This run uses the ASAP7 PDK with modified .lib files. The gates' delay, capacitance and power values were changed, so the results differ from those of the original ASAP7. The other PDK files (.lef, .gds, wire RC) are unchanged.

$ cat src/rtl/fifo_pkg.sv
// Shared types and helpers for the synchronous FIFO.
package fifo_pkg;

  // Decoded status, one bit per externally visible flag.
  typedef struct packed {
    logic empty;
    logic full;
    logic almost_empty;
    logic almost_full;
    logic overflow;
    logic underflow;
  } fifo_status_t;

  // Number of entries addressed by a pointer of the given width.
  function automatic int unsigned fifo_depth(input int unsigned addr_w);
    return 32'd1 << addr_w;
  endfunction

endpackage

$ cat src/rtl/fifo_regfile.sv
// Storage array for the FIFO: synchronous write, asynchronous read, no reset.
module fifo_regfile
  import fifo_pkg::*;
#(
  parameter int unsigned DATA_WIDTH = 8,
  parameter int unsigned ADDR_WIDTH = 4
) (
  input  logic                  clk,
  input  logic                  we,
  input  logic [ADDR_WIDTH-1:0] waddr,
  input  logic [DATA_WIDTH-1:0] wdata,
  input  logic [ADDR_WIDTH-1:0] raddr,
  output logic [DATA_WIDTH-1:0] rdata
);

  localparam int unsigned DEPTH = fifo_depth(ADDR_WIDTH);

  logic [DATA_WIDTH-1:0] mem [DEPTH];

  // Write port; contents survive reset on purpose.
  always_ff @(posedge clk) begin
    if (we) begin
      mem[waddr] <= wdata;
    end
  end

  assign rdata = mem[raddr];

endmodule

$ cat src/rtl/fifo_sync_param.sv
// Parametrised synchronous FIFO with occupancy flags, sticky error flags and
// selectable registered or first-word-fall-through read.
module fifo_sync_param
  import fifo_pkg::*;
#(
  parameter int unsigned DATA_WIDTH = 8,
  parameter int unsigned ADDR_WIDTH = 4,
  parameter int unsigned AF_THRESH  = 14,
  parameter int unsigned AE_THRESH  = 1,
  parameter int unsigned FWFT       = 0
) (
  input  logic                  clk,
  input  logic                  reset,
  input  logic                  wr_en,
  input  logic [DATA_WIDTH-1:0] wr_data,
  input  logic                  rd_en,
  input  logic                  clr_err,
  output logic [DATA_WIDTH-1:0] rd_data,
  output logic                  rd_valid,
  output logic [ADDR_WIDTH:0]   count,
  output logic                  empty,
  output logic                  full,
  output logic                  almost_empty,
  output logic                  almost_full,
  output logic                  overflow,
  output logic                  underflow
);

  localparam int unsigned           DEPTH     = fifo_depth(ADDR_WIDTH);
  localparam logic [ADDR_WIDTH:0]   DEPTH_CNT = (ADDR_WIDTH+1)'(DEPTH);
  localparam logic [ADDR_WIDTH:0]   AF_CNT    = (ADDR_WIDTH+1)'(AF_THRESH);
  localparam logic [ADDR_WIDTH:0]   AE_CNT    = (ADDR_WIDTH+1)'(AE_THRESH);
  localparam logic [ADDR_WIDTH:0]   CNT_ONE   = (ADDR_WIDTH+1)'(1);
  localparam logic [ADDR_WIDTH-1:0] PTR_ONE   = ADDR_WIDTH'(1);

  logic [ADDR_WIDTH-1:0] wr_ptr_q, wr_ptr_d;
  logic [ADDR_WIDTH-1:0] rd_ptr_q, rd_ptr_d;
  logic [ADDR_WIDTH:0]   count_q, count_d;
  logic                  overflow_q, overflow_d;
  logic                  underflow_q, underflow_d;
  logic                  push_ok, pop_ok;
  logic [DATA_WIDTH-1:0] head;
  fifo_status_t          status;

  fifo_regfile #(
    .DATA_WIDTH(DATA_WIDTH),
    .ADDR_WIDTH(ADDR_WIDTH)
  ) u_regfile (
    .clk   (clk),
    .we    (push_ok),
    .waddr (wr_ptr_q),
    .wdata (wr_data),
    .raddr (rd_ptr_q),
    .rdata (head)
  );

  // Flags decode from the registered count, so they trail the push/pop edge by one cycle.
  always_comb begin
    status              = '0;
    status.empty        = (count_q == '0);
    status.full         = (count_q == DEPTH_CNT);
    status.almost_empty = (count_q <= AE_CNT);
    status.almost_full  = (count_q >= AF_CNT);
    status.overflow     = overflow_q;
    status.underflow    = underflow_q;
  end

  // A pop in the same cycle frees a slot, so a full FIFO still accepts a push.
  always_comb begin
    pop_ok  = rd_en && !status.empty;
    push_ok = wr_en && (!status.full || pop_ok);
  end

  // Next-state for pointers, occupancy and sticky errors; set beats clear.
  always_comb begin
    wr_ptr_d    = wr_ptr_q;
    rd_ptr_d    = rd_ptr_q;
    count_d     = count_q;
    overflow_d  = overflow_q;
    underflow_d = underflow_q;
    if (push_ok) begin
      wr_ptr_d = wr_ptr_q + PTR_ONE;
    end
    if (pop_ok) begin
      rd_ptr_d = rd_ptr_q + PTR_ONE;
    end
    unique case ({push_ok, pop_ok})
      2'b10:   count_d = count_q + CNT_ONE;
      2'b01:   count_d = count_q - CNT_ONE;
      default: count_d = count_q;
    endcase
    if (clr_err) begin
      overflow_d  = 1'b0;
      underflow_d = 1'b0;
    end
    if (wr_en && !push_ok) begin
      overflow_d = 1'b1;
    end
    if (rd_en && status.empty) begin
      underflow_d = 1'b1;
    end
  end

  // Control state register.
  always_ff @(posedge clk or posedge reset) begin
    if (reset) begin
      wr_ptr_q    <= '0;
      rd_ptr_q    <= '0;
      count_q     <= '0;
      overflow_q  <= 1'b0;
      underflow_q <= 1'b0;
    end else begin
      wr_ptr_q    <= wr_ptr_d;
      rd_ptr_q    <= rd_ptr_d;
      count_q     <= count_d;
      overflow_q  <= overflow_d;
      underflow_q <= underflow_d;
    end
  end

  if (FWFT != 0) begin : g_fwft
    // Head word is presented directly; rd_en only acknowledges it.
    always_comb begin
      rd_data  = head;
      rd_valid = !status.empty;
    end
  end else begin : g_reg
    logic [DATA_WIDTH-1:0] rd_data_q;
    logic                  rd_valid_q;

    // Registered read: popped word appears one cycle after the pop edge.
    always_ff @(posedge clk or posedge reset) begin
      if (reset) begin
        rd_data_q  <= '0;
        rd_valid_q <= 1'b0;
      end else begin
        rd_valid_q <= pop_ok;
        if (pop_ok) begin
          rd_data_q <= head;
        end
      end
    end

    always_comb begin
      rd_data  = rd_data_q;
      rd_valid = rd_valid_q;
    end
  end

  // Drive flag ports from the decoded status.
  always_comb begin
    count        = count_q;
    empty        = status.empty;
    full         = status.full;
    almost_empty = status.almost_empty;
    almost_full  = status.almost_full;
    overflow     = status.overflow;
    underflow    = status.underflow;
  end

endmodule

$ cat config.mk
export PLATFORM = asap7
export DESIGN_NAME = fifo_sync_param
export DESIGN_NICKNAME = d
export VERILOG_FILES = /design/src/rtl/fifo_pkg.sv /design/src/rtl/fifo_regfile.sv /design/src/rtl/fifo_sync_param.sv
export SDC_FILE = /design/constraint.sdc
export NUM_CORES = 1
export LEC_CHECK = 0
export BC_NLDM_LIB_FILES = /design/modified/asap7sc7p5t_AO_RVT_FF_nldm_211120.lib /design/modified/asap7sc7p5t_INVBUF_RVT_FF_nldm_220122.lib /design/modified/asap7sc7p5t_OA_RVT_FF_nldm_211120.lib /design/modified/asap7sc7p5t_SIMPLE_RVT_FF_nldm_211120.lib /design/modified/asap7sc7p5t_SEQ_RVT_FF_nldm_220123.lib
export CORE_MARGIN = 1.2
export CORE_UTILIZATION = 57
export CORNER = BC
export DETAILED_ROUTE_END_ITERATION = 8
export DONT_BUFFER_PORTS = 1
export GPL_TIMING_DRIVEN = 0
export HOLD_SLACK_MARGIN = 5.0
export PLACE_DENSITY = 0.78
export SLEW_MARGIN = 5
export SYNTH_ARGS = -nofsm -noshare
export SYNTH_HDL_FRONTEND = slang
export SYNTH_SLANG_ARGS = --single-unit
export TNS_END_PERCENT = 1
$ cat constraint.sdc
# times in ps, capacitances in fF
create_clock -name clk -period 220 [get_ports clk]
set_input_delay 11 -clock clk [delete_from_list [all_inputs] [get_ports clk]]
set_output_delay 11 -clock clk [all_outputs]
set_load 2 [all_outputs]
$ cat asap7_excerpts/config.mk
# Some lines of asap7/config.mk
# The design's config.mk overrides what is set with ?=.
export DONT_USE_CELLS          = *x1p*_ASAP7* *xp*_ASAP7*
export DONT_USE_CELLS          += SDF* ICG*
export MIN_ROUTING_LAYER       ?= M2
export MIN_CLK_ROUTING_LAYER   ?= M4
export MAX_ROUTING_LAYER       ?= M7
$ cat asap7_excerpts/tech.lef
# Some lines of asap7/lef/asap7_tech_1x_201209.lef
LAYER M1
  TYPE ROUTING ;
  DIRECTION VERTICAL ;
  PITCH 0.036 ;
  WIDTH 0.018 ;
END M1
LAYER M2
  TYPE ROUTING ;
  DIRECTION HORIZONTAL ;
  WIDTH 0.018 ;
  PITCH 0.045 0.036 ;
END M2
LAYER M3
  TYPE ROUTING ;
  DIRECTION VERTICAL ;
  PITCH 0.036 ;
  WIDTH 0.018 ;
END M3
LAYER M4
  TYPE ROUTING ;
  DIRECTION HORIZONTAL ;
  PITCH 0.048 ;
  WIDTH 0.024 ;
END M4
LAYER M5
  TYPE ROUTING ;
  DIRECTION VERTICAL ;
  PITCH 0.048 ;
  WIDTH 0.024 ;
END M5
LAYER M6
  TYPE ROUTING ;
  DIRECTION HORIZONTAL ;
  PITCH 0.064 ;
  WIDTH 0.032 ;
END M6
LAYER M7
  TYPE ROUTING ;
  DIRECTION VERTICAL ;
  PITCH 0.064 ;
  WIDTH 0.032 ;
  TYPE ROUTING ;
  DIRECTION VERTICAL ;
END M7
# Some lines of asap7/lef/asap7sc7p5t_28_R_1x_220121a.lef
SITE asap7sc7p5t
  CLASS CORE ;
  SIZE 0.054 BY 0.270 ;
END asap7sc7p5t
$ cat asap7_excerpts/setRC.tcl
# Some lines of asap7/setRC.tcl
# Resistance in kohm and capacitance in fF, per um of wire. Final timing uses extracted values instead.
set_layer_rc -layer M2 -resistance 4.62311E-02 -capacitance 1.84542E-01
set_layer_rc -layer M3 -resistance 3.63251E-02 -capacitance 1.53955E-01
set_layer_rc -layer M4 -resistance 2.03083E-02 -capacitance 1.89434E-01
set_layer_rc -layer M5 -resistance 1.93005E-02 -capacitance 1.71593E-01
set_layer_rc -layer M6 -resistance 1.18619E-02 -capacitance 1.76146E-01
set_layer_rc -layer M7 -resistance 1.25311E-02 -capacitance 1.47030E-01
set_wire_rc -signal -resistance 3.23151E-02 -capacitance 1.73323E-01
set_wire_rc -clock -resistance 5.13971E-02 -capacitance 1.44549E-01
$ cat asap7_excerpts/modified/cells.lib
/* modified .lib (not the original values) */
/* Excerpt of the modified library that the flow read. Cells: for some kinds of gate, the type with
   the most instances after synthesis of run 1. Some cells of the worst setup path after synthesis
   of run 1 are included. Some of that path's arcs have their delay table, with only the index
   points near the path's slews and loads. Further tables are examples, with their first few index
   points only. All files have the units and conditions of the first. Everything else is left out.
   */
/* /design/modified/asap7sc7p5t_AO_RVT_FF_nldm_211120.lib (modified) */
library (asap7sc7p5t_AO_RVT_FF_nldm_211120) {
  delay_model : table_lookup;
  capacitive_load_unit (1,ff);
  leakage_power_unit : "1pW";
  time_unit : "1ps";
  voltage_unit : "1V";
  input_threshold_pct_fall : 50;
  input_threshold_pct_rise : 50;
  nom_voltage : 0.77;
  output_threshold_pct_fall : 50;
  output_threshold_pct_rise : 50;
  slew_lower_threshold_pct_fall : 10;
  slew_lower_threshold_pct_rise : 10;
  slew_upper_threshold_pct_fall : 90;
  slew_upper_threshold_pct_rise : 90;
  lu_table_template (delay_template_7x7_x1) {
    variable_1 : input_net_transition;
    variable_2 : total_output_net_capacitance;
  }
  power_lut_template (power_template_7x7_x1) {
    variable_1 : input_transition_time;
    variable_2 : total_output_net_capacitance;
  }
  cell (AO21x1_ASAP7_75t_R) {
    area : 0.08748;
    leakage_power () {
      value : 128.764;
    }
    pin (Y) {
      direction : output;
      function : "(A1 * A2) + (B)";
      internal_power () {
        related_pin : "B";
        when : "(!A1 * !A2)";
        rise_power (power_template_7x7_x1) {
          index_1 ("5, 10");
          index_2 ("0.72, 1.44");
          values ( \
            "0.0859485, 0.0899919", \
            "0.0818216, 0.0851488" \
          );
        }
      }
    }
    pin (A1) {
      direction : input;
      capacitance : 0.626208;
    }
    pin (A2) {
      direction : input;
      capacitance : 0.640515;
    }
    pin (B) {
      direction : input;
      capacitance : 0.640808;
    }
  }
  cell (AO21x2_ASAP7_75t_R) {
    area : 0.10206;
    pin (Y) {
      direction : output;
      function : "(A1 * A2) + (B)";
      timing () {
        related_pin : "A2";
        timing_sense : positive_unate;
        timing_type : combinational;
        cell_rise (delay_template_7x7_x1) {
          index_1 ("40, 80");
          index_2 ("1.44, 2.88, 5.76");
          values ( \
            "27.7591, 30.8574, 36.2449", \
            "33.6074, 36.7879, 42.1796" \
          );
        }
      }
    }
    pin (A1) {
      direction : input;
      capacitance : 0.625831;
    }
    pin (A2) {
      direction : input;
      capacitance : 0.641914;
    }
    pin (B) {
      direction : input;
      capacitance : 0.642169;
    }
  }
  cell (AOI21x1_ASAP7_75t_R) {
    area : 0.11664;
    pin (Y) {
      direction : output;
      function : "(!A1 * !B) + (!A2 * !B)";
      timing () {
        related_pin : "A1";
        timing_sense : negative_unate;
        timing_type : combinational;
        cell_fall (delay_template_7x7_x1) {
          index_1 ("10, 20, 40");
          index_2 ("5.76, 11.52");
          values ( \
            "21.7631, 35.627", \
            "25.4314, 39.301", \
            "32.4057, 46.8707" \
          );
        }
      }
    }
    pin (A1) {
      direction : input;
      capacitance : 1.25219;
    }
    pin (A2) {
      direction : input;
      capacitance : 1.10067;
    }
    pin (B) {
      direction : input;
      capacitance : 1.25404;
    }
  }
}
/* /design/modified/asap7sc7p5t_INVBUF_RVT_FF_nldm_220122.lib (modified) */
library (asap7sc7p5t_INVBUF_RVT_FF_nldm_211120) {
  lu_table_template (delay_template_7x7_x1) {
    variable_1 : input_net_transition;
    variable_2 : total_output_net_capacitance;
  }
  cell (BUFx2_ASAP7_75t_R) {
    area : 0.0729;
    leakage_power () {
      value : 133.077;
    }
    pin (Y) {
      direction : output;
      function : "A";
    }
    pin (A) {
      direction : input;
      capacitance : 0.600124;
    }
  }
  cell (BUFx6f_ASAP7_75t_R) {
    area : 0.1458;
    pin (Y) {
      direction : output;
      function : "A";
      timing () {
        related_pin : "A";
        timing_sense : positive_unate;
        timing_type : combinational;
        cell_rise (delay_template_7x7_x1) {
          index_1 ("20, 40");
          index_2 ("5.76, 11.52");
          values ( \
            "20.0601, 23.5111", \
            "24.215, 27.7525" \
          );
        }
      }
    }
    pin (A) {
      direction : input;
      capacitance : 1.38649;
    }
  }
  cell (INVx1_ASAP7_75t_R) {
    area : 0.04374;
    leakage_power () {
      value : 52.8382;
    }
    pin (Y) {
      direction : output;
      function : "!A";
      timing () {
        related_pin : "A";
        timing_sense : negative_unate;
        timing_type : combinational;
        cell_rise (delay_template_7x7_x1) {
          index_1 ("5, 10, 20");
          index_2 ("0.72, 1.44, 2.88");
          values ( \
            "4.83918, 6.67921, 10.2823", \
            "6.21629, 8.24607, 11.8329", \
            "8.16516, 10.8613, 15.1098" \
          );
        }
      }
    }
    pin (A) {
      direction : input;
      capacitance : 0.738413;
    }
  }
}
/* /design/modified/asap7sc7p5t_OA_RVT_FF_nldm_211120.lib (modified) */
library (asap7sc7p5t_OA_RVT_FF_nldm_211120) {
  lu_table_template (delay_template_7x7_x1) {
    variable_1 : input_net_transition;
    variable_2 : total_output_net_capacitance;
  }
  cell (OA21x2_ASAP7_75t_R) {
    area : 0.10206;
    leakage_power () {
      value : 131.416;
    }
    pin (Y) {
      direction : output;
      function : "(A1 * B) + (A2 * B)";
      timing () {
        related_pin : "A1";
        timing_sense : positive_unate;
        timing_type : combinational;
        cell_rise (delay_template_7x7_x1) {
          index_1 ("5, 10");
          index_2 ("1.44, 2.88, 5.76");
          values ( \
            "14.5177, 16.8666, 20.8902", \
            "15.8742, 18.2237, 22.2441" \
          );
        }
      }
    }
    pin (A1) {
      direction : input;
      capacitance : 0.537971;
    }
    pin (A2) {
      direction : input;
      capacitance : 0.564186;
    }
    pin (B) {
      direction : input;
      capacitance : 0.553599;
    }
  }
}
/* /design/modified/asap7sc7p5t_SIMPLE_RVT_FF_nldm_211120.lib (modified) */
library (asap7sc7p5t_SIMPLE_RVT_FF_nldm_250407) {
  lu_table_template (delay_template_7x7) {
    variable_1 : input_net_transition;
    variable_2 : total_output_net_capacitance;
  }
  power_lut_template (power_template_7x7) {
    variable_1 : input_transition_time;
    variable_2 : total_output_net_capacitance;
  }
  cell (AND2x2_ASAP7_75t_R) {
    area : 0.08748;
    cell_leakage_power : 101.442;
    leakage_power () {
      value : 101.442;
    }
    pin (Y) {
      direction : output;
      function : "(A * B)";
      internal_power () {
        related_pin : "B";
        rise_power (power_template_7x7) {
          index_1 ("5, 10");
          index_2 ("1.44, 2.88, 5.76");
          values ( \
            "0.479303, 0.495309, 0.510715", \
            "0.472056, 0.486046, 0.503011" \
          );
        }
      }
    }
    pin (A) {
      direction : input;
      capacitance : 0.593803;
    }
    pin (B) {
      direction : input;
      capacitance : 0.605862;
    }
  }
  cell (AND4x2_ASAP7_75t_R) {
    area : 0.11664;
    pin (Y) {
      direction : output;
      function : "(A * B * C * D)";
      timing () {
        related_pin : "A";
        timing_sense : positive_unate;
        timing_type : combinational;
        cell_rise (delay_template_7x7) {
          index_1 ("20, 40, 80");
          index_2 ("2.88, 5.76");
          values ( \
            "31.849, 37.3249", \
            "36.8879, 42.4064", \
            "43.8918, 49.4104" \
          );
        }
      }
    }
    pin (A) {
      direction : input;
      capacitance : 0.68969;
    }
    pin (B) {
      direction : input;
      capacitance : 0.644324;
    }
    pin (C) {
      direction : input;
      capacitance : 0.641935;
    }
    pin (D) {
      direction : input;
      capacitance : 0.660553;
    }
  }
  cell (NAND2x1_ASAP7_75t_R) {
    area : 0.08748;
    cell_leakage_power : 132.171;
    leakage_power () {
      value : 132.171;
    }
    pin (Y) {
      direction : output;
      function : "(!A) + (!B)";
      timing () {
        related_pin : "B";
        timing_sense : negative_unate;
        timing_type : combinational;
        cell_rise (delay_template_7x7) {
          index_1 ("40, 80");
          index_2 ("1.44, 2.88, 5.76");
          values ( \
            "17.4997, 23.4829, 32.8431", \
            "23.7613, 31.6047, 43.995" \
          );
        }
      }
    }
    pin (A) {
      direction : input;
      capacitance : 1.03582;
    }
    pin (B) {
      direction : input;
      capacitance : 1.03733;
    }
  }
  cell (NOR2x1_ASAP7_75t_R) {
    area : 0.08748;
    cell_leakage_power : 57.7999;
    leakage_power () {
      value : 57.7999;
    }
    pin (Y) {
      direction : output;
      function : "(!A * !B)";
      timing () {
        related_pin : "A";
        timing_sense : negative_unate;
        timing_type : combinational;
        cell_rise (delay_template_7x7) {
          index_1 ("5, 10, 20");
          index_2 ("0.72, 1.44, 2.88");
          values ( \
            "7.13901, 9.12662, 13.0141", \
            "8.42133, 10.4724, 14.3794", \
            "10.0734, 12.5188, 16.8601" \
          );
        }
      }
    }
    pin (A) {
      direction : input;
      capacitance : 0.773502;
    }
    pin (B) {
      direction : input;
      capacitance : 0.783975;
    }
  }
  cell (OR2x2_ASAP7_75t_R) {
    area : 0.08748;
    cell_leakage_power : 152.723;
    leakage_power () {
      value : 152.723;
    }
    pin (Y) {
      direction : output;
      function : "(A) + (B)";
      timing () {
        related_pin : "A";
        timing_sense : positive_unate;
        timing_type : combinational;
        cell_rise (delay_template_7x7) {
          index_1 ("5, 10, 20");
          index_2 ("1.44, 2.88");
          values ( \
            "10.8556, 12.6456", \
            "12.0417, 13.8271", \
            "14.2773, 16.0626" \
          );
        }
      }
    }
    pin (A) {
      direction : input;
      capacitance : 0.470778;
    }
    pin (B) {
      direction : input;
      capacitance : 0.469074;
    }
  }
  cell (TIEHIx1_ASAP7_75t_R) {
    area : 0.04374;
    cell_leakage_power : 1.34916;
    leakage_power () {
      value : 1.34916;
    }
    pin (H) {
      direction : output;
      function : "1";
    }
  }
  cell (XNOR2x2_ASAP7_75t_R) {
    area : 0.16038;
    cell_leakage_power : 243.897;
    leakage_power () {
      value : 243.897;
    }
    pin (Y) {
      direction : output;
      function : "(A * B) + (!A * !B)";
      timing () {
        related_pin : "A";
        timing_sense : non_unate;
        timing_type : combinational;
        cell_rise (delay_template_7x7) {
          index_1 ("5, 10, 20");
          index_2 ("1.44, 2.88, 5.76");
          values ( \
            "18.0397, 20.0123, 23.5539", \
            "19.0449, 21.0222, 24.5603", \
            "20.8042, 22.779, 26.3262" \
          );
        }
      }
    }
    pin (A) {
      direction : input;
      capacitance : 1.00648;
    }
    pin (B) {
      direction : input;
      capacitance : 0.943336;
    }
  }
}
/* /design/modified/asap7sc7p5t_SEQ_RVT_FF_nldm_220123.lib (modified) */
library (asap7sc7p5t_SEQ_RVT_FF_nldm_220123) {
  lu_table_template (delay_template_7x7) {
    variable_1 : input_net_transition;
    variable_2 : total_output_net_capacitance;
  }
  power_lut_template (passive_power_template_7x1) {
    variable_1 : input_transition_time;
  }
  cell (DFFASRHQNx1_ASAP7_75t_R) {
    area : 0.37908;
    pin (QN) {
      direction : output;
      function : "IQN";
      timing () {
        related_pin : "CLK";
        timing_sense : non_unate;
        timing_type : rising_edge;
        cell_rise (delay_template_7x7) {
          index_1 ("5, 10, 20");
          index_2 ("2.88, 5.76, 11.52");
          values ( \
            "55.5665, 67.1801, 86.9357", \
            "57.4001, 69.0113, 88.8113", \
            "60.6493, 72.2641, 92.0567" \
          );
        }
      }
    }
    pin (CLK) {
      direction : input;
      capacitance : 0.452837;
    }
    pin (D) {
      direction : input;
      capacitance : 0.561086;
    }
    pin (RESETN) {
      direction : input;
      capacitance : 0.722618;
    }
    pin (SETN) {
      direction : input;
      capacitance : 1.04801;
    }
    ff (IQN,IQNN) {
      clear : "!SETN";
      clocked_on : "CLK";
      next_state : "!D";
      preset : "!RESETN";
    }
  }
  cell (DFFHQNx1_ASAP7_75t_R) {
    area : 0.2916;
    leakage_power () {
      value : 144.67;
    }
    pin (QN) {
      direction : output;
      function : "IQN";
    }
    pin (CLK) {
      direction : input;
      capacitance : 0.469809;
      internal_power () {
        when : "(!D * !QN)";
        fall_power (passive_power_template_7x1) {
          index_1 ("5, 10, 20");
          values ( \
            "0.459861, 0.456149, 0.452845" \
          );
        }
      }
    }
    pin (D) {
      direction : input;
      capacitance : 0.559215;
    }
    ff (IQN,IQNN) {
      clocked_on : "CLK";
      next_state : "!D";
    }
  }
}
# results with the modified .lib
* Use of the excerpt's cells after synthesis of run 1 *
instances and area
  cell                           count  total area (um^2)
  AO21x1                         161    14.084
  DFFHQNx1                       128    37.325
  INVx1                          77     3.368
  AND2x2                         70     6.124
  AOI21x1                        66     7.698
  BUFx2                          48     3.499
  NAND2x1                        27     2.362
  DFFASRHQNx1                    24     9.098
  OA21x2                         19     1.939
  AO21x2                         12     1.225
  XNOR2x2                        8      1.283
  OR2x2                          8      0.700
  BUFx6f                         4      0.583
  NOR2x1                         4      0.350
  AND4x2                         1      0.117
  TIEHIx1                        1      0.044
  types not in the excerpt (20)  140    17.977
  total                          798    107.775

* Worst setup path after synthesis of run 1, arc by arc *
OpenSTA, ideal clock, no wires.

launch
  path type = reg-to-reg
  clock arrival at the launching flip-flop = 0.0 ps

arcs
  cell         pins       transitions   input transition (ps)  fanout  output load (fF)  cell delay (ps)
  DFFASRHQNx1  CLK -> QN  rise -> rise  0.0                    6       4.63              60.8
  AND4x2       A -> Y     rise -> rise  44.9                   4       4.45              40.8
  BUFx6f       A -> Y     rise -> rise  22.5                   10      7.50              21.6
  AOI21x1      A1 -> Y    rise -> fall  13.3                   9       8.50              29.6
  NAND2x1      B -> Y     fall -> rise  52.8                   8       5.13              34.2
  AO21x2       A2 -> Y    rise -> rise  43.1                   1       0.56              26.3

end of the path
  data arrival time = 213.2 ps
  required time = 201.7 ps
  setup slack = -11.5 ps

# results with the modified .lib
==> results of run 1 <==
[area by class of cell]
class / instances / share of cell area, %
multi-input cells: 504 / 43.1
plain buffers: 62 / 5.59
inverters: 77 / 2.73
repair buffers: 62 / 3.83
tie cells: 24 / 0.850
flip-flops and latches: 152 / 37.6
clock buffers: 22 / 3.39
well taps: 100 / 2.36
clock inverters: 10 / 0.579
[power by group through the flow]
stage / logic [mW] / clock network (mW) / registers (mW)
3_5_place_dp: 2.43 / 0 / 1.70
5_1_grt: 2.75 / 0.812 / 1.71
4_1_cts: 2.56 / 0.776 / 1.68
2_1_floorplan: 2.12 / 0 / 1.62
6_report: 2.65 / 0.778 / 1.69
3_3_place_gp: 2.38 / 0 / 1.69
[metal layers]
metal / wire, µm / up-vias / GRT usage, %
M7: 0 / - / 0
M6: 1 / 0 / 0
M5: 77 / 2 / 3.53
M4: 308 / 76 / 2.90
M3: 1260 / 623 / 24.1
M2: 948 / 4284 / 28.1
M1: - / 2941 / -
[cells in the mapped netlist (3+ instances only)]
cell	instances
AO21x1	161
DFFHQNx1	128
INVx1	77
AND2x2	70
AOI21x1	66
AND3x1	55
BUFx2	48
NAND2x1	27
AOI221x1	26
DFFASRHQNx1	24
OA21x2	19
AO21x2	12
BUFx3	10
AOI211x1	9
AO222x2	8
OR2x2	8
XNOR2x2	8
OA211x2	7
OR3x1	7
BUFx6f	4
NOR2x1	4
AO32x1	3
[worst max-delay path, stage by stage (launching register included)]
cell	delay (ps)
DFFASRHQNx1	66
AND4x2	40
BUFx6f	22
AND2x4	16
[flip-flops by register name, indices dropped and copies added (netlist names)]
name,count
u_regfile.mem,128
rd_data,8
count,5
rd_ptr_q,4
wr_ptr_q,4
overflow,1
rd_valid,1
underflow,1
[worst max-delay path by stage]
stage | start | end
floorplan | count[0] | u_regfile.mem[12][0]
global placement | count[0] | u_regfile.mem[12][3]
detailed placement | count[0] | u_regfile.mem[12][2]
CTS | count[1] | full
global route | count[2] | full
finish | count[2] | full
[per-stage QoR]
stage	setup TNS (ps)	setup slack, ps	util [%]	instances	hold WS [ps]
global route	-1336	-21.7	66.9	1013	7.20
CTS	-653	-20.0	66.2	1007	5.91
detailed placement	-2466	-31.3	60.6	921	18.7
finish	-640	-12.7	66.9	1013	8.90
floorplan	-625	-11.5	-	821	17.4
global placement	-2307	-31.2	60.6	921	18.1
[logic make-up after synthesis]
logic type	Yosys count	share of synthesized area, %
compound gates	316	32.7
simple gates	180	15.1
flops	152	43.1
buf+inv	141	7.94
xor+xnor	8	1.19
other cells	1	0.0406
[timing repair]
action | CTS | global route
pin swaps | 1 | 20
setup buffers | 4 | 6
hold buffers | 52 | 0
hold endpoints to repair | 176 | 0
endpoints found under the setup margin | 120 | 130
gates resized for setup | 46 | 28
==> reports/summary.txt, run 1 <==
vias post-DR -> 7,926
Multi-input gate area -> 53.2 µm²
outcome -> complete, but fails checks
clock root cell -> BUFx4
pin count of the biggest net entering global routing -> 25
asr flop ratio synth -> 15.8%
VDD IR max -> 9.22 mV
NetSw -> 2.35 mW
CTS Sinks -> 152
FF+latch area -> 46.4 µm²
sequential power share -> 33.0%
actual slew at the worst max-slew pin -> 86.7 ps
crit path kind -> reg -> out
latest clock arrival within the worst-skew pair -> 76 ps
DR WL/cell -> 2.56 µm
Synth area leader -> DFFHQNx1
Syn-to-layout area delta -> 14.5%
Seq/Total Area, Yosys -> 43.1%
CTS max path bufs -> 2
gr usage total -> 12.1%
Vias/cell -> 7.82
Post-Syn Area -> 108 µm²
failing checks -> negative setup slack
H-tree Lvls -> 4
fmax -> 4300 MHz
gp weighted congestion -> 0.631
Pwr Total -> 5.12 mW
HPWL after DPL -> 1880 µm
cells on worst reg2reg path -> 6
CP startpoint kind -> flop
Post-Syn Area per Cell -> 0.135 µm²
Clock power frac -> 15.2%
dominant cells by area after synthesis -> DFFHQNx1 35%, AO21x1 13%, DFFASRHQNx1 8.4%, AOI21x1 7.1%, AND2x2 5.7%
Die Wd -> 16.2 µm
max-cap violation count -> 0
GR Overflow Total -> 0
CP endpoint kind -> output pin
top_reg_cell synth -> DFFHQNx1
type of the most critical hold path -> in -> async
commonest non-fill, non-tap cell in the layout -> AO21x1
1st-iter DRT viols -> 180
Final ANT Viol Nets -> 0
worst endpoint data arrival time -> 222 ps
Slew Viols, Final -> 0
switch share -> 45.9%
Yosys reg bits -> 152
r2r startpoint -> count[2]
commonest non-fill, non-tap cells in the layout -> 161 x AO21x1, 128 x DFFHQNx1, 77 x INVx1, 71 x BUFx2, 69 x AND2x2
share of Yosys cell area claimed by the top area cell type -> 34.6%
clock-pin slew on the worst setup and hold paths -> 14 ps
PortBufs -> 0
fin worst setup slack -> -12.7 ps
vias in the first global route -> 7,204
Mapped Cells -> 798
final clock skew -> 5.30 ps
share of post-route cells with drive strength above 1 -> 32.9%
final setup violation count -> 102
Post-layout nets -> 913
DRT Pass-1 Iters -> 4
Post-route DRC -> 0
post-route minimum period -> 233 ps
internal power -> 2.77 mW
CTS Buf Count -> 17
leak pwr -> 87.8 nW
final number of hold-violating endpoints -> 0
Std-Cell Rows -> 50
placed cell area -> 112 µm²
Boundary Pins -> 33
Ant. Diodes -> 0
Critical Path RT -> 209 ps
slew margin rel. -> 72.9%
period utilisation layout -> 106%
crit path max fanout -> 8
global-route wire length before repair -> 3910 µm
Finished Cell Area -> 123 µm²
final WL -> 2590 µm
Ys Warns -> 1
Yosys cell types -> 36
Starting Density -> 58.4%
Logic pwr share -> 51.8%
die height -> 16.2 µm
FILL cells -> 926
core outline area -> 184 µm²
RR Endpoint -> u_regfile.mem[13][6]
RSZ-0062 raised after global routing -> yes
DIE AREA -> 261 µm²
CTS tree -> done
Reg2Reg Setup Slack -> -11 ps
power density over the cells -> 41,400 nW/µm²
Power figures use the tool's default switching activity.
==> run 2, diff against run 1 <==
--- a/config.mk
+++ b/config.mk
@@ -6,6 +6,7 @@
 export NUM_CORES = 1
 export LEC_CHECK = 0
 export BC_NLDM_LIB_FILES = /design/modified/asap7sc7p5t_AO_RVT_FF_nldm_211120.lib /design/modified/asap7sc7p5t_INVBUF_RVT_FF_nldm_220122.lib /design/modified/asap7sc7p5t_OA_RVT_FF_nldm_211120.lib /design/modified/asap7sc7p5t_SIMPLE_RVT_FF_nldm_211120.lib /design/modified/asap7sc7p5t_SEQ_RVT_FF_nldm_220123.lib
+export CORE_ASPECT_RATIO = 1.4
 export CORE_MARGIN = 1.2
 export CORE_UTILIZATION = 57
 export CORNER = BC
# results with the modified .lib
==> run 2 against run 1 <==
Sequential share of layout area is 0.35 points lower. Critical endpoint is now u_regfile.mem[3][6]. Count of clock-buffer cells in the layout is the same. First-iteration DRC count down 0.56%. The flow still finishes with violations (negative setup slack). Critical path type is now reg -> reg.
==> reports/summary.txt, run 2 (same netlist as run 1, synthesis figures left out) <==
outcome -> complete, but fails checks
failing checks -> negative setup slack
gr usage total -> 12.2% (+0.11 points)
Post-route DRC -> 0 (unchanged)
CTS max path bufs -> 2 (unchanged)
GR Overflow Total -> 0 (unchanged)
Post-layout nets -> 921 (+0.88%)
HPWL after DPL -> 1890 µm (+0.56%)
1st-iter DRT viols -> 179 (-0.56%)
worst stage delay on the critical path -> 66 ps (about the same)
largest reg by FF count -> u_regfile.mem
Syn-to-layout area delta -> 15.6%
Boundary Pins -> 33 (unchanged)
commonest non-fill, non-tap cells in the layout -> 161 x AO21x1, 128 x DFFHQNx1, 77 x INVx1, 75 x BUFx2, 66 x AOI21x1
clock root cell -> BUFx4
final setup violation count -> 112 (+9.8%)
Critical Path RT -> 286 ps (+77 ps)
Pwr Total -> 5.13 mW (+0.20%)
power density over the cells -> 41,100 nW/µm² (-0.73%)
Starting Density -> 58.5% (+0.11 points)
global-route wire length before repair -> 3900 µm (-0.18%)
CP startpoint kind -> flop
CP endpoint kind -> flop
RSZ-0062 raised after global routing -> yes
crit path kind -> reg -> reg
CTS Buf Count -> 17 (unchanged)
VDD IR max -> 9.67 mV (+4.9%)
Fin Hold WS -> 12.7 ps (+3.83 ps)
placed cell area -> 112 µm² (+0.47%)
vias post-DR -> 7,797 (-1.6%)
actual slew at the worst max-slew pin -> 69.0 ps (-17.6 ps)
Final ANT Viol Nets -> 0 (unchanged)
crit-path cells -> AND4x2 > BUFx6f > BUFx3 > AO211x2 > OA21x2
DR WL/cell -> 2.50 µm (-2.4%)
pin count of the biggest net entering global routing -> 17 (-32%)
fin worst setup slack -> -12.7 ps (+0.0303 ps)
Slew Viols, Final -> 0 (unchanged)
Bufs and invs on worst path -> 2 (+1)
gp weighted congestion -> 0.635 (+0.71%)
period utilisation layout -> 106% (about the same)
worst endpoint data arrival time -> 298 ps (+77 ps)
core outline area -> 184 µm² (-0.19%)
final number of hold-violating endpoints -> 0 (unchanged)
final WL -> 2590 µm (unchanged)
Die Wd -> 14.0 µm (-13%)
vias in the first global route -> 7,218 (+0.19%)
crit path max fanout -> 16 (+8)
clock-pin slew on the worst setup and hold paths -> 15 ps (about the same)
DIE AREA -> 262 µm² (+0.36%)
commonest non-fill, non-tap cell in the layout -> AO21x1
fmax -> 4300 MHz (about the same)
Vias/cell -> 7.51 (-4.0%)
CTS Sinks -> 152 (unchanged)
setup_tns -> -706 ps (-65.9 ps)
leak pwr -> 88.5 nW (+0.83%)
Finished Cell Area -> 125 µm² (+0.93%)
latest clock arrival within the worst-skew pair -> 77 ps (about the same)
die height -> 18.7 µm (+16%)
post-route minimum period -> 233 ps (-0.0303 ps)
CP delay by family, top -> compound AO/OA/AOI/OAI gates
share of post-route cells with drive strength above 1 -> 33.0% (+0.18 points)
Ant. Diodes -> 0 (unchanged)
max-cap violation count -> 0 (unchanged)
type of the most critical hold path -> in -> reg
max reg flops -> 128 (unchanged)
worst slack at placement -> -35.0 ps (-3.73 ps)
Std-Cell Rows -> 59 (+18%)
final clock skew -> 4.84 ps (-0.458 ps)
H-tree Lvls -> 4 (unchanged)
PortBufs -> 0 (unchanged)
CTS tree -> done
slew margin rel. -> 78.4% (+5.5 points)
DRT Pass-1 Iters -> 4 (unchanged)
slowest CP cell -> DFFASRHQNx1
-- run 2: path summary, 6_finish.rpt --
| path | from | endpoint | depth (start not counted) | slack, ps |
|---|---|---|---|---|
| worst max-delay path | count[3] | u_regfile.mem[3][6] | 5 | -13 |
| worst min-delay path | wr_data[4] | u_regfile.mem[10][4] | 5 | 13 |
| worst max register to register | count[3] | u_regfile.mem[3][6] | 5 | -13 |
| worst min register to register | u_regfile.mem[3][7] | u_regfile.mem[3][7] | 2 | 50 |
| max in group asynchronous | reset | wr_ptr_q[3] | 8 | 148 |
| min in group asynchronous | reset | rd_ptr_q[0] | 7 | 15 |
-- run 2: layout make-up --
class	instances	area, µm²
plain buffers	62	6.65
flip-flops and latches	152	46.4
multi-input cells	504	53.3
well taps	118	3.44
repair buffers	70	5.39
inverters	77	3.37
clock inverters	9	0.700
tie cells	24	1.05
clock buffers	22	4.29
fillers	928	59.5
-- run 2: repair_timing --
action | in CTS | in global routing
hold endpoints to repair | 176 | 0
endpoints found under the setup margin | 127 | 135
resized for setup | 62 | 11
pin swaps | 24 | 4
hold buffers | 54 | 0
setup buffers | 14 | 2
-- run 2: power by group --
part           internal, mW  switching, mW  total [mW]
logic                  1.13           1.53        2.66
registers              1.26          0.411        1.67
clock network         0.387          0.404       0.791
total                  2.78           2.35        5.13
-- run 2: tightest hold or removal path, stage by stage --
cell and delay (ps):
BUFx2 12, BUFx2 14, BUFx2 16, BUFx2 29
OA21x2 20
-- run 2: per-stage QoR --
| step | utilization [%] | std cells |
|---|---|---|
| 6_report | 67.7 | 1038 |
| 5_1_grt | 67.7 | 1038 |
| 4_1_cts | 67.5 | 1037 |
| 3_5_place_dp | 61.0 | 939 |
| 3_3_place_gp | 61.0 | 939 |
| 2_1_floorplan | - | 821 |
-- run 2: routing by layer --
layer | routed length [µm] | vias up | track usage (%)
M1 | - | 2956 | -
M2 | 863 | 4268 | 24.6
M3 | 1420 | 521 | 27.7
M4 | 249 | 52 | 3.15
M5 | 59 | 0 | 3.24
M6 | 0 | 0 | 0
M7 | 0 | - | 0
==> run 3, diff against run 2 <==
--- a/config.mk
+++ b/config.mk
@@ -6,15 +6,17 @@
 export NUM_CORES = 1
 export LEC_CHECK = 0
 export BC_NLDM_LIB_FILES = /design/modified/asap7sc7p5t_AO_RVT_FF_nldm_211120.lib /design/modified/asap7sc7p5t_INVBUF_RVT_FF_nldm_220122.lib /design/modified/asap7sc7p5t_OA_RVT_FF_nldm_211120.lib /design/modified/asap7sc7p5t_SIMPLE_RVT_FF_nldm_211120.lib /design/modified/asap7sc7p5t_SEQ_RVT_FF_nldm_220123.lib
+export CELL_PAD_IN_SITES_DETAIL_PLACEMENT = 1
+export CELL_PAD_IN_SITES_GLOBAL_PLACEMENT = 1
 export CORE_ASPECT_RATIO = 1.4
 export CORE_MARGIN = 1.2
-export CORE_UTILIZATION = 57
+export CORE_UTILIZATION = 46
 export CORNER = BC
 export DETAILED_ROUTE_END_ITERATION = 8
 export DONT_BUFFER_PORTS = 1
 export GPL_TIMING_DRIVEN = 0
 export HOLD_SLACK_MARGIN = 5.0
-export PLACE_DENSITY = 0.78
+export PLACE_DENSITY_LB_ADDON = 0.1
 export SLEW_MARGIN = 5
 export SYNTH_ARGS = -nofsm -noshare
 export SYNTH_HDL_FRONTEND = slang
# results with the modified .lib
==> run 3 against run 2 <==
The flow still finishes with violations (negative setup slack). Count of clock-buffer cells in the layout fell by 1. Core utilization decreased by 13 points. Non-clock buffer count shrank 3.
==> reports/summary.txt, run 3 (same netlist as run 1, synthesis figures left out) <==
Std-Cell Rows -> 66 (+12%)
Post-route DRC -> 0 (unchanged)
CP startpoint kind -> flop
final WL -> 2940 µm (+13%)
commonest non-fill, non-tap cells in the layout -> 161 x AO21x1, 128 x DFFHQNx1, 77 x INVx1, 71 x BUFx2, 67 x AND2x2
RSZ-0062 raised after global routing -> yes
Post-layout nets -> 918 (-0.33%)
H-tree Lvls -> 4 (unchanged)
actual slew at the worst max-slew pin -> 70.3 ps (+1.32 ps)
DRT Pass-1 Iters -> 4 (unchanged)
outcome -> complete, but fails checks
Finished Cell Area -> 125 µm² (+0.64%)
clock-pin slew on the worst setup and hold paths -> 14 ps (about the same)
Starting Density -> 47.1% (-11 points)
slew margin rel. -> 78.0% (-0.41 points)
gr usage total -> 11.6% (-0.53 points)
max-cap violation count -> 0 (unchanged)
final clock skew -> 4.48 ps (-0.361 ps)
sequential power share -> 32.4% (-0.3 points)
Pwr Total -> 5.18 mW (+1.0%)
CTS max path bufs -> 2 (unchanged)
post-route minimum period -> 235 ps (+2.52 ps)
DR WL/cell -> 2.80 µm (+12%)
Clock power frac -> 15.2% (-0.2 points)
core outline area -> 229 µm² (+24%)
share of post-route cells with drive strength above 1 -> 33.2% (+0.18 points)
Syn-to-layout area delta -> 16.3%
crit path kind -> reg -> reg
DIE AREA -> 315 µm² (+20%)
fin worst setup slack -> -15.2 ps (-2.52 ps)
1st-iter DRT viols -> 166 (-7.3%)
power density over the cells -> 41,300 nW/µm² (+0.39%)
clock root cell -> BUFx4
final setup violation count -> 126 (+13%)
CP endpoint kind -> flop
crit path max fanout -> 10 (-6)
global-route wire length before repair -> 4340 µm (+11%)
Critical Path RT -> 285 ps (about the same)
vias post-DR -> 7,889 (+1.2%)
vias in the first global route -> 7,424 (+2.9%)
internal power -> 2.79 mW (+0.45%)
failing checks -> negative setup slack
latest clock arrival within the worst-skew pair -> 76 ps (about the same)
commonest non-fill, non-tap cell in the layout -> AO21x1
placed cell area -> 113 µm² (+0.36%)
pin count of the biggest net entering global routing -> 17 (unchanged)
VDD IR max -> 7.99 mV (-17%)
Ant. Diodes -> 0 (unchanged)
die height -> 20.5 µm (+9.9%)
max reg flops -> 128 (unchanged)
GR Overflow Total -> 0 (unchanged)
Vias/cell -> 7.51 (about the same)
setup_tns -> -1179 ps (-473 ps)
worst endpoint data arrival time -> 300 ps (+2 ps)
gp weighted congestion -> 0.595 (-6.3%)
CTS Sinks -> 152 (unchanged)
Boundary Pins -> 33 (unchanged)
CTS Buf Count -> 17 (unchanged)
CTS tree -> done
period utilisation layout -> 107% (+1.1 points)
fmax -> 4250 MHz (-1.1%)
Fin Hold WS -> 11.3 ps (-1.42 ps)
largest reg by FF count -> u_regfile.mem
PortBufs -> 0 (unchanged)
Die Wd -> 15.3 µm (+9.4%)
HPWL after DPL -> 2130 µm (+13%)
Final ANT Viol Nets -> 0 (unchanged)
Slew Viols, Final -> 0 (unchanged)
Logic pwr share -> 52.4% (+0.5 points)
NetSw -> 2.39 mW (+1.7%)
final number of hold-violating endpoints -> 0 (unchanged)
leak pwr -> 89.8 nW (+1.4%)
switch share -> 46.1% (+0.32 points)
type of the most critical hold path -> in -> reg
## run 3: cell types whose count changed in the layout (fill, tap and decap cells not counted), sizes merged
cell,previous run,this run
BUF,154,150
INV,86,88
## run 3: layer usage
metal  wire (µm)  GRT usage (%)  up-vias
M1             -              -     2951
M2          1090           24.2     4478
M3          1590           26.3      420
M4           220           3.01       40
M5            49           2.41        0
M6             0              0        0
M7             0              0        -
## run 3: timing repair
action / CTS / global route
resized for setup: 74 / 13
setup buffers: 8 / 3
hold buffers: 54 / 0
endpoints found under the setup margin: 138 / 141
pin swaps: 26 / 18
endpoints found under the hold margin: 176 / 0
## run 3: path summary, 6_finish.rpt
| check | end | cells past startpoint | slack (ps) | start |
|---|---|---|---|---|
| min | overflow | 7 | 11 | clr_err |
| min in group asynchronous | rd_ptr_q[0] | 7 | 16 | reset |
| max in group asynchronous | wr_ptr_q[2] | 8 | 145 | reset |
| min reg2reg | u_regfile.mem[0][0] | 2 | 50 | u_regfile.mem[0][0] |
| max reg2reg | u_regfile.mem[13][2] | 7 | -15 | count[1] |
| max | u_regfile.mem[13][2] | 7 | -15 | count[1] |
## run 3: power by group through the flow
stage,registers (mW),clock network [mW],logic (mW)
floorplan,1.62,0,2.12
global placement,1.69,0,2.44
detailed placement,1.70,0,2.48
CTS,1.68,0.791,2.65
global route,1.71,0.823,2.82
finish,1.68,0.788,2.71
## run 3: metrics by stage
step	worst slack, ps	instances	utilization [%]
finish	-15.2	1050	54.7
detailed placement	-37.1	953	49.2
global placement	-35.4	953	49.2
floorplan	-11.5	821	-
global route	-20.7	1050	54.7
CTS	-19.3	1047	54.3
## run 3: worst max-delay path, cell delays in order, from the launching register on
cell,delay [ps]
DFFASRHQNx1,52
BUFx6f,21
AND4x2,34
AOI211x1,18
BUFx3,31
BUFx6f,27
AOI21x1,14
AO21x1,17
## run 3: layout make-up
class	instances	area, µm²
tap	132	3.85
clock inverter	11	0.744
fill	1582	104
timing repair buffer	65	4.96
buffer	64	7.51
inverter	77	3.37
multi-input combinational	504	53.3
clock buffer	21	4.21
sequential	152	46.4
tie	24	1.05
